**config.mk**
```make
export PLATFORM = asap7
export DESIGN_NAME = config_reg_bank
export DESIGN_NICKNAME = d
export VERILOG_FILES = /design/src/rtl/config_reg_pkg.sv /design/src/rtl/config_reg_cell.sv /design/src/rtl/config_reg_bank.sv
export SDC_FILE = /design/constraint.sdc
export NUM_CORES = 1
export LEC_CHECK = 0
export BUFFER_PORTS_ARGS = -buffer_cell BUFx3_ASAP7_75t_R
export CORE_MARGIN = 1
export CORE_UTILIZATION = 30
export CORNER = BC
export CTS_CLUSTER_DIAMETER = 10
export DETAILED_ROUTE_END_ITERATION = 16
export GPL_ROUTABILITY_DRIVEN = 0
export PLACE_DENSITY = 0.59
export SLEW_MARGIN = 10
export SYNTH_ARGS = -nofsm -noshare
export SYNTH_HDL_FRONTEND = slang
export SYNTH_SLANG_ARGS = --single-unit
```
**constraint.sdc**
```tcl
# times in ps, capacitances in fF
create_clock -name clk -period 329 [get_ports clk]
set_input_delay 32.9 -clock clk [delete_from_list [all_inputs] [get_ports clk]]
set_output_delay 32.9 -clock clk [all_outputs]
set_load 2 [all_outputs]
```
**src/rtl/config_reg_pkg.sv**
```systemverilog
// Shared types and defaults for the double-buffered configuration
// register bank.
package config_reg_pkg;

  typedef enum logic [2:0] {
    adc0_reg         = 3'd0,
    adc1_reg         = 3'd1,
    temp_sensor0_reg = 3'd2,
    temp_sensor1_reg = 3'd3,
    analog_test      = 3'd4,
    digital_test     = 3'd5,
    amp_gain         = 3'd6,
    digital_config   = 3'd7
  } e_reg;

  typedef enum logic {
    IDLE = 1'b0,
    RESP = 1'b1
  } e_state;

  localparam int DEF_DATA_W   = 16;
  localparam int DEF_NUM_REGS = 8;

  // reg 4 (analog_test) powers up as 16'hABCD, all others 0
  localparam logic [DEF_NUM_REGS*DEF_DATA_W-1:0] DEFAULT_RESET_VALS =
    128'h0000_0000_0000_ABCD_0000_0000_0000_0000;

endpackage

```
**src/rtl/config_reg_cell.sv**
```systemverilog
// One shadow/active register pair: byte-strobed writes land in
// shadow, commit copies shadow into active.
module config_reg_cell #(
  parameter int                DATA_W  = 16,
  parameter logic [DATA_W-1:0] RST_VAL = '0
) (
  input  logic                clk,
  input  logic                rst_n,
  input  logic                we_i,
  input  logic [DATA_W/8-1:0] wstrb_i,
  input  logic [DATA_W-1:0]   wdata_i,
  input  logic                commit_i,
  output logic [DATA_W-1:0]   shadow_o,
  output logic [DATA_W-1:0]   active_o,
  output logic                diff_o
);

  logic [DATA_W-1:0] shadow_q, shadow_d;
  logic [DATA_W-1:0] active_q, active_d;

  always_comb begin
    shadow_d = shadow_q;
    if (we_i) begin
      for (int b = 0; b < DATA_W/8; b++) begin
        if (wstrb_i[b]) shadow_d[b*8 +: 8] = wdata_i[b*8 +: 8];
      end
    end
  end

  // commit takes the pre-edge shadow, so a same-edge write stays pending
  assign active_d = commit_i ? shadow_q : active_q;
  assign diff_o   = shadow_d != active_d;

  always_ff @(posedge clk or negedge rst_n) begin
    if (!rst_n) begin
      shadow_q <= RST_VAL;
      active_q <= RST_VAL;
    end else begin
      shadow_q <= shadow_d;
      active_q <= active_d;
    end
  end

  assign shadow_o = shadow_q;
  assign active_o = active_q;

endmodule

```
**src/rtl/config_reg_bank.sv**
```systemverilog
// Double-buffered config register bank behind a valid/ready
// request/response port with strobes, RO masking, lock and errors.
module config_reg_bank
  import config_reg_pkg::*;
#(
  parameter int DATA_W   = 16,
  parameter int NUM_REGS = 8,
  parameter int ADDR_W   = $clog2(NUM_REGS),
  parameter logic [NUM_REGS*DATA_W-1:0] RESET_VALS = DEFAULT_RESET_VALS,
  parameter logic [NUM_REGS-1:0]        RO_MASK    = '0
) (
  input  logic                       clk,
  input  logic                       reset,
  input  logic                       req_valid,
  output logic                       req_ready,
  input  logic                       req_write,
  input  logic [ADDR_W-1:0]          req_addr,
  input  logic [DATA_W-1:0]          req_wdata,
  input  logic [DATA_W/8-1:0]        req_wstrb,
  input  logic                       rd_active,
  output logic                       rsp_valid,
  input  logic                       rsp_ready,
  output logic [DATA_W-1:0]          rsp_rdata,
  output logic                       rsp_err,
  input  logic                       commit,
  input  logic                       lock,
  output logic [NUM_REGS*DATA_W-1:0] cfg_out,
  output logic                       pending
);

  logic [DATA_W-1:0]   shadow_w [NUM_REGS];
  logic [DATA_W-1:0]   active_w [NUM_REGS];
  logic [NUM_REGS-1:0] we;
  logic [NUM_REGS-1:0] diff;

  e_state            state_q;
  logic              rsp_valid_q;
  logic              rsp_err_q;
  logic [DATA_W-1:0] rsp_rdata_q;
  logic              pending_q;

  logic              accept;
  logic              oob;
  logic              ro;
  logic              err;
  logic [DATA_W-1:0] rd;

  assign req_ready = reset && (state_q == IDLE);
  assign accept    = req_valid && req_ready;
  assign oob       = {1'b0, req_addr} >= (ADDR_W+1)'(NUM_REGS);

  always_comb begin
    ro = 1'b0;
    rd = '0;
    for (int i = 0; i < NUM_REGS; i++) begin
      if (req_addr == ADDR_W'(i)) begin
        ro = RO_MASK[i];
        rd = rd_active ? active_w[i] : shadow_w[i];
      end
    end
  end

  assign err = oob || (req_write && (ro || lock));

  for (genvar i = 0; i < NUM_REGS; i++) begin : g_reg
    assign we[i] = accept && req_write && !err &&
                   (req_addr == ADDR_W'(i));

    config_reg_cell #(
      .DATA_W  (DATA_W),
      .RST_VAL (RESET_VALS[i*DATA_W +: DATA_W])
    ) u_cell (
      .clk      (clk),
      .rst_n    (reset),
      .we_i     (we[i]),
      .wstrb_i  (req_wstrb),
      .wdata_i  (req_wdata),
      .commit_i (commit),
      .shadow_o (shadow_w[i]),
      .active_o (active_w[i]),
      .diff_o   (diff[i])
    );

    assign cfg_out[i*DATA_W +: DATA_W] = active_w[i];
  end

  always_ff @(posedge clk or negedge reset) begin
    if (!reset) begin
      state_q     <= IDLE;
      rsp_valid_q <= 1'b0;
      rsp_err_q   <= 1'b0;
      rsp_rdata_q <= '0;
    end else begin
      unique case (state_q)
        IDLE: begin
          if (accept) begin
            state_q     <= RESP;
            rsp_valid_q <= 1'b1;
            rsp_err_q   <= err;
            rsp_rdata_q <= (err || req_write) ? '0 : rd;
          end
        end
        RESP: begin
          if (rsp_ready) begin
            state_q     <= IDLE;
            rsp_valid_q <= 1'b0;
            rsp_err_q   <= 1'b0;
            rsp_rdata_q <= '0;
          end
        end
        default: state_q <= IDLE;
      endcase
    end
  end

  always_ff @(posedge clk or negedge reset) begin
    if (!reset) pending_q <= 1'b0;
    else        pending_q <= |diff;
  end

  assign rsp_valid = rsp_valid_q;
  assign rsp_err   = rsp_err_q;
  assign rsp_rdata = rsp_rdata_q;
  assign pending   = pending_q;

endmodule

```
==> flow_results.org, run 1 <==
** Synthesis
- Post-synthesis adder-cell area fraction :: 0
- Total number of yosys warnings :: 1
- Mapped Area :: 282 sq um
- Count of different cell masters after synthesis :: 38
- Leading cell types by count after synthesis :: DFFASRHQNx1_ASAP7_75t_R, INVx1_ASAP7_75t_R, BUFx2_ASAP7_75t_R
- In the synthesized netlist the async set-or-reset flop fraction comes to 1.00.
- The share of the synthesized area in compound gates (AO/OA/AOI/OAI) came to 0.281.
- Averaged over all synthesized cells, the footprint is 0.130 sq um.
- Dominant combinational cell family by area after synthesis :: compound AO/OA/AOI/OAI gates
- The share of synthesized area in the top cell type comes to 0.370.
- Ranked by total cell area, the synthesized netlist is headed by DFFASRHQNx1_ASAP7_75t_R, OA21x2_ASAP7_75t_R, NAND2x1_ASAP7_75t_R, BUFx2_ASAP7_75t_R, OA211x2_ASAP7_75t_R.
- The most used flip-flop cell after synthesis is DFFASRHQNx1_ASAP7_75t_R.
- After synthesis the netlist holds a flip-flop and latch count of 276.
- Of the total synthesized cell area, the portion taken by AND, OR, NAND and NOR gates is 0.239.
- Yosys instantiated no cell more often than DFFASRHQNx1_ASAP7_75t_R.
- Fraction of synthesized cell area in xor and xnor cells :: 0.0119
- Share of synthesized area occupied by flip-flops and latches :: 0.370
- Synthesis produced a netlist whose cell count is 2168.
- Library cell with the largest summed area after synthesis :: DFFASRHQNx1_ASAP7_75t_R

** Cells and area
- Compared with the post-synthesis result, the final layout area differs by 16.2%.
- Post-route insts no fill :: 2879
- Final #Nets :: 2611
- Antenna diode count :: 0
- Final-layout fill cell count :: 4444
- Of the cells placed in the final design, the portion with a size suffix greater than 1 is 0.313.
- Multi-input gate area :: 151 sq um
- Across the whole layout, storage elements account for 105 sq um.

** Setup path
- The worst setup path is captured at a flip-flop.
- Along the worst path, the maximum fanout reaches 38.
- The critical path goes through AND3x1 -> AND3x4 -> BUFx10 -> AO21x1 -> OA211x2 -> AND5x1 -> AND4x1 -> NAND3x1 -> OR4x1.
- Library cell contributing the largest single delay on the critical path :: DFFASRHQNx1_ASAP7_75t_R
- Together, buffers and inverters on the worst path number 1.
- Worst setup path end :: pending
- Crit path required time :: 391 ps
- The worst register-to-register path ends at pending.
- Crit path arrival time :: 391 ps
- The number of cells on the worst reg-to-reg path is 9.
- Worst setup path category :: reg -> reg
- Critical path startpoint :: state_q
- The worst setup path is launched from a flip-flop.
- Family of cells with the greatest summed delay on the critical path :: simple AND/OR/NAND/NOR gates
- R2R Path Start :: state_q
- In this run the number of cells on the critical path is 9.
- Flop2flop setup slack :: 0.09 ps
- On the worst path, the slowest cell contributes a delay of 49 ps.

** STA
- The final-report max-slew violation count was 0.
- RSZ-0062 raised after global routing :: no
- Share of the cycle needed by the critical path after routing :: 1.00
- Hold is met by 3.64 ps.
- Setup violators final :: 0
- For this run, the top clock speed supported by timing is 3.04 GHz.
- Final Hold Vio Count :: 0
- Post-Route Skew :: 7.61 ps
- Max-Slew Margin vs Limit :: 0.428
- Measured slew at the worst slew-check pin :: 183 ps
- For the final routed database, the setup TNS stands at 0 ps.
- Post-layout min period :: 329 ps

** Die
- Ports :: 177
- Die Width :: 32.7 um
- The floorplan has 113 rows.
- Placeable core area :: 934 sq um
- The die is 32.7 um tall.
- The initial utilization of the core area, before any placement, comes to 0.302.
- Die area :: 1070 sq um

** Pwr
- Cell internal pwr :: 2.35 mW
- Fraction of power consumed by sequential logic :: 0.366
- IR drop worst, VDD :: 4.04 mV
- Combinational power share :: 0.295
- Power density over the cells :: 11000 nW/um^2
- The analysis attributes to cell leakage a power of 208 nW.
- Of the total power, the share spent switching nets is 0.349.
- Relative contribution of the clock network to total power :: 0.339
- The analysis attributes to net switching a power of 1.26 mW.

** Placed design
- In this run the tool buffered the top-level ports with 176 buffer cells.
- Once placement completed, the tool counted placed cells totaling 2805.
- Once detailed placement completed, the half-perimeter wirelength came to 8610 um.

** CTS
- Post-CTS repair timing setup buffer count :: 0
- Counting the buffers created by CTS gives 21.
- For this design, the sink count on the clock tree is 276.
- Clock latency on the worst-skew pair :: 73 ps
- TritonCTS built the clock tree.
- H-Tree Level Count :: 1
- Clock tree root driver cell :: BUFx8_ASAP7_75t_R
- Clock-pin slew was measured on the worst setup and hold paths at 13 ps.
- No sink is reached through more buffers than the 3 on the longest clock path.

** Job
- Max Cap Viol :: 0

** Run status
- The run finished with clean final reports.

** GRT
- Via count of the first global-routing pass :: 21235
- Maximum number of pins on one net before global-route repair :: 81
- Global routing finished with a remaining overflow of 0.
- In the global route stage, overall resource usage came out at 0.120.
- The first global-routing pass estimated 15200 um of wire.

** Route
- The routed layout has 25766 vias.
- The first routing iteration left 750 violations.
- Vias/cell :: 8.95
- Post-route antenna net violation count :: 0
- The pre-antenna-repair detailed-routing pass consisted of 4 iterations.
- For this block, the routed nets add up to 11200 um of wire.
- WL/cell :: 3.89 um
- After detailed routing, the number of remaining DRC violations is 0.

** Min path
- The tightest min-delay check is of the in -> reg type.
[placed cells by master (no fill, tap or decap), drive strengths merged, types with 18 or more instances in the layout]
cell type  count
BUF          368
DFFASRHQN    276
TIEHI        276
INV          246
NAND2        198
OA21         195
AO21         127
OA211        116
AND3         111
AND2          82
AOI21         76
OR3           75
OAI21         56
NOR2          51
AND4          50
NAND3         50
AND5          38
AO32          35
AO221         31
AOI22         22
OR4           21
XNOR2         18
[layer usage]
metal	vias up	GRT usage	routed length (um)
M6	4	0.000345	13
M2	14562	0.267	3690
M5	13	0.0316	469
M1	8199	-	-
M4	341	0.0525	1760
M7	-	0.000983	9
M3	2647	0.238	5250
[per-stage QoR]
step           utilization  cell area, sq um  power [mW]  worst slack, ps
2_1_floorplan            -               294        2.08             34.8
6_report             0.351               328        3.61           0.0888
3_5_place_dp         0.338               315        2.38             16.6
5_1_grt              0.351               328        3.67            0.608
3_3_place_gp         0.338               315        2.37             16.4
4_1_cts              0.351               328        3.58             15.8
[how the worst min path moves through the flow]
stage                             from                     endpoint  slack [ps]  depth (start not counted)
after floorplan                  reset  g_reg[4].u_cell.active_o[0]           7                          0
after global placement           reset                      state_q          36                          1
after detailed placement         reset                      state_q          36                          1
after CTS                 req_wdata[6]  g_reg[4].u_cell.shadow_o[6]         0.3                          3
after global routing      req_wdata[4]  g_reg[4].u_cell.shadow_o[4]         0.7                          3
final                     req_wdata[4]  g_reg[4].u_cell.shadow_o[4]           4                          3
[state kept, by name, indices dropped and copies added, names as in the netlist]
name and cells:
g.u_cell.active_o 128, g.u_cell.shadow_o 128, rsp_rdata 16, pending 1, rsp_err 1, rsp_valid 1
state_q 1
[kinds of logic (layout without fill, tap and decap cells)]
logic type	count (synthesis)	after routing
other	1	276
buffers and inverters	468	621
and+or+nand+nor	695	695
AOI/OAI and AO/OA	707	707
xor gates and xnor gates	21	21
DFF	276	276
[worst min-delay path, delay by kind of cell]
family / cells / cell delay (ps)
compound gates: 1 / 20
buf+inv: 2 / 26
[layout make-up]
class | count | area share
multi-input cells | 1423 | 0.459
inverters | 243 | 0.0325
flip-flops and latches | 276 | 0.319
clock buffers | 27 | 0.0221
clock inverters | 10 | 0.00818
tie cells | 276 | 0.0368
repair buffers | 341 | 0.0974
well taps | 283 | 0.0252
[repair_timing]
item | in CTS | in global routing
hold endpoints to repair | 46 | 1
endpoints found under the setup margin | 0 | 1
resized for setup | 0 | 1
hold buffers | 36 | 1
[power by group through the flow]
stage               Sequential (mW)  Clock [mW]  Combinational (mW)
floorplan                      1.33           0               0.754
global placement               1.34           0                1.03
detailed placement             1.34           0                1.04
CTS                            1.32        1.21                1.05
global route                   1.32        1.25                1.10
finish                         1.32        1.22                1.06
Note: power is estimated with default switching activity, not from simulation.
==> run 2: changes to the inputs <==
==> constraint.sdc (replaced) <==
# times in ps, capacitances in fF
create_clock -name clk -period 320 [get_ports clk]
set_input_delay 32 -clock clk [delete_from_list [all_inputs] [get_ports clk]]
set_output_delay 32 -clock clk [all_outputs]
set_load 2 [all_outputs]
==> run 2 against run 1 <==
Against the previous run: largest power group unchanged; routed wire length grew 0.13%; power up 2.2%; the run now ends with negative setup slack unresolved; critical path type unchanged; setup slack lost 11 ps; non-clock buffer count is 23 higher; worst hold slack gained 0.97 ps.
==> flow_results.org, run 2 (synthesis results as in run 1) <==
** Run status
- Result of the run :: complete, but fails checks (was finished clean)
- The final reports fail on negative setup slack.

** Setup path
- CP endpoint kind :: flip-flop (unchanged)
- The startpoint-to-endpoint class of the critical path was reg -> reg (unchanged).
- The family of cells with the greatest summed delay on the critical path was simple AND/OR/NAND/NOR gates (unchanged).
- Crit-path cells: AND3x4 -> AND3x4 -> BUFx24 -> NAND3x2 -> OA211x2 -> AND5x1 -> AND5x1 -> NAND3x1 -> OR4x1 (was AND3x1 -> AND3x4 -> BUFx10 -> AO21x1 -> OA211x2 -> AND5x1 -> AND4x1 -> NAND3x1 -> OR4x1).
- Flop2flop setup slack :: -10 ps (was 0.09 ps)
- The worst-path cell with the longest stage delay was DFFASRHQNx1_ASAP7_75t_R (unchanged).
- CP Max Fanout :: 48 (was 38)
- The nature of the critical path startpoint is a flip-flop (unchanged).
- Endpoint of the worst-slack reg-to-reg timing path :: pending (unchanged)
- The worst setup path endpoint is pending (unchanged).
- The critical path data required time was 383 ps (was 391 ps).
- Crit path arrival time :: 394 ps (was 391 ps)
- The depth of the worst register-to-register path is 9 (unchanged).
- The origin of the worst setup path was state_q (unchanged).
- The count of buffering cells on the critical path with inverters included was 1 (unchanged).
- The number of gates on the worst path with buffers counted came to 9 (unchanged).
- R2R Path Start :: state_q (unchanged)
- The delay of the slowest cell on the worst path is 54 ps (was 49 ps).

** STA
- The worst setup skew after layout came to 8.76 ps (was 7.61 ps).
- The final period utilization is 1.03 (was 1.00).
- The setup TNS after final layout is -10.4 ps (was 0 ps).
- Final WS setup :: -10.4 ps (was 0.0888 ps)
- The hold violation total from the final report was 0 (unchanged).
- The actual slew at the worst max-slew pin is 293 ps (was 183 ps).
- The headroom to the max-slew limit is 0.0852 (was 0.428).
- The final-report max-slew violation count came to 0 (unchanged).
- Post-layout min period :: 330 ps (was 329 ps)
- The number of endpoints failing setup at the final stage came to 1 (was 0).
- The maximum operating frequency came to 3.03 GHz (was 3.04 GHz).

** Cells and area
- The library cell used most frequently in the layout, excluding fill and tap cells, is BUFx3_ASAP7_75t_R.
- Final-layout fill cell count :: 4478 (was 4444)
- The diode insertion count for antenna repair was 0 (unchanged).
- The layout-stage area growth over the synthesis result is 17.0% (was 16.2%).
- The fraction of layout instances using a drive strength above 1 was 0.321 (was 0.313).
- Final #Nets :: 2634 (was 2611)
- Most frequent cells in the layout :: BUFx3_ASAP7_75t_R, DFFASRHQNx1_ASAP7_75t_R, TIEHIx1_ASAP7_75t_R (was DFFASRHQNx1_ASAP7_75t_R, TIEHIx1_ASAP7_75t_R, BUFx3_ASAP7_75t_R)

** Die
- Die Width :: 32.7 um (unchanged)
- The number of placement rows was 113 (unchanged).
- Ports :: 177 (unchanged)
- Placeable core area :: 934 sq um (unchanged)
- Die area :: 1070 sq um (unchanged)
- The initial cell density of the core is 0.302 (unchanged).
- The height of the chip is 32.7 um (unchanged).

** Placed design
- Number of input and output port buffers inserted :: 176 (unchanged)
- The worst setup slack before clock tree synthesis is 7.72 ps (was 16.6 ps).
- The HPWL after detailed placement is 8670 um (was 8610 um).

** CTS
- H-Tree Level Count :: 1 (unchanged)
- The cell at the root of the clock tree was BUFx8_ASAP7_75t_R (unchanged).
- Clock transition time at the flip-flop clock pins of the worst setup and hold paths :: 14 ps (was 13 ps)
- CTS tree :: done (unchanged)
- The source-to-sink clock delay at the later pin of the worst-skew pair came to 75 ps (was 73 ps).
- The number of clock sinks is 276 (unchanged).
- Worst-case clock buffer depth :: 3 (unchanged)
- The number of clock buffers inserted by TritonCTS was 21 (unchanged).

** GRT
- The wire length of the first global-routing pass is 15300 um (was 15200 um).
- Maximum number of pins on one net before global-route repair :: 98 (was 81)
- The number of global-route vias before repair was 21092 (was 21235).
- Residual overflow from global routing :: 0 (unchanged)
- Combined global-route utilization of all metal layers :: 0.121 (was 0.120)

** Route
- Post-route antenna net violation count :: 0 (unchanged)
- The number of DRC markers in iteration 0 was 772 (was 750).
- Drt total wl :: 11200 um (about the same)
- Iteration count of the initial detailed-routing pass :: 5 (was 4)
- The average wire per cell in the routed design was 3.86 um (was 3.89 um).
- The M4 wire length came to 1830 um (was 1760 um).
- The post-route M2 wirelength was 3690 um (about the same).
- The amount of wire on M3 after detailed routing came to 5250 um (about the same).
- The mean number of vias per cell is 8.82 (was 8.95).
- The DRC violations left came to 0 (unchanged).
- Total vias in the final route :: 25588 (was 25766)

** Pwr
- The total power was 3.68 mW (was 3.61 mW).
- Power density over the cells :: 11100 nW/um^2 (was 11000 nW/um^2)
- The leakage power summed over all cells was 212 nW (was 208 nW).
- IR drop worst, VDD :: 4.39 mV (was 4.04 mV)

** Min path
- The type of the most critical hold path was in -> reg (unchanged).

** Job
- The number of maximum-capacitance constraint violations came to 0 (unchanged).
-- run 2: cell types whose count changed in the layout (fill, tap and decap cells not counted), sizes merged --
cell     delta
BUF        +18
CKINVDC     -2
INV         +5
-- run 2: stage by stage --
step	std cells	hold slack, ps	cell area (sq um)	util
5_1_grt	2900	1.56	330	0.354
6_report	2900	4.61	330	0.354
2_1_floorplan	2443	6.21	294	-
4_1_cts	2886	0.976	328	0.352
3_3_place_gp	2811	36.5	316	0.339
3_5_place_dp	2811	36.3	316	0.339
-- run 2: timing repair --
action,4_1_cts,5_1_grt
setup buffers,0,12
endpoints found under the hold margin,61,1
endpoints found under the setup margin,0,1
resized for setup,0,6
hold buffers,40,1
-- run 2: layout make-up --
cell class              count  area, sq um  area share
multi-input cells        1423          151       0.457
flip-flops and latches    276          105       0.317
repair buffers            364         34.7       0.105
tie cells                 276         12.1      0.0365
inverters                 243         10.7      0.0323
well taps                 283         8.25      0.0250
clock buffers              22         6.53      0.0198
clock inverters            13         2.57     0.00777
-- run 2: worst min path at each step --
stage                        from                            to  slack [ps]  cells past startpoint
global route         req_wdata[9]   g_reg[0].u_cell.shadow_o[9]           2                      4
CTS                 req_wdata[14]  g_reg[4].u_cell.shadow_o[14]           1                      3
floorplan                   reset   g_reg[4].u_cell.active_o[0]           6                      0
finish              req_wdata[13]  g_reg[1].u_cell.shadow_o[13]           5                      4
global placement            reset                       state_q          36                      1
detailed placement          reset                       state_q          36                      1
-- run 2: power breakdown --
group	internal (mW)	switching, mW
Clock	0.621	0.600
Combinational	0.490	0.614
Sequential	1.26	0.0944
-- run 2: metal layers --
metal  GRT usage  share of wire
M2         0.272           0.33
M4        0.0540           0.16
M6             0        0.00080
M7             0              0
M3         0.240           0.47
M5        0.0256          0.038
-- run 2: tightest hold or removal path: stages --
cell and delay (ps):
BUFx2_ASAP7_75t_R 11, BUFx3_ASAP7_75t_R 16, INVx1_ASAP7_75t_R 18, AOI21x1_ASAP7_75t_R 11
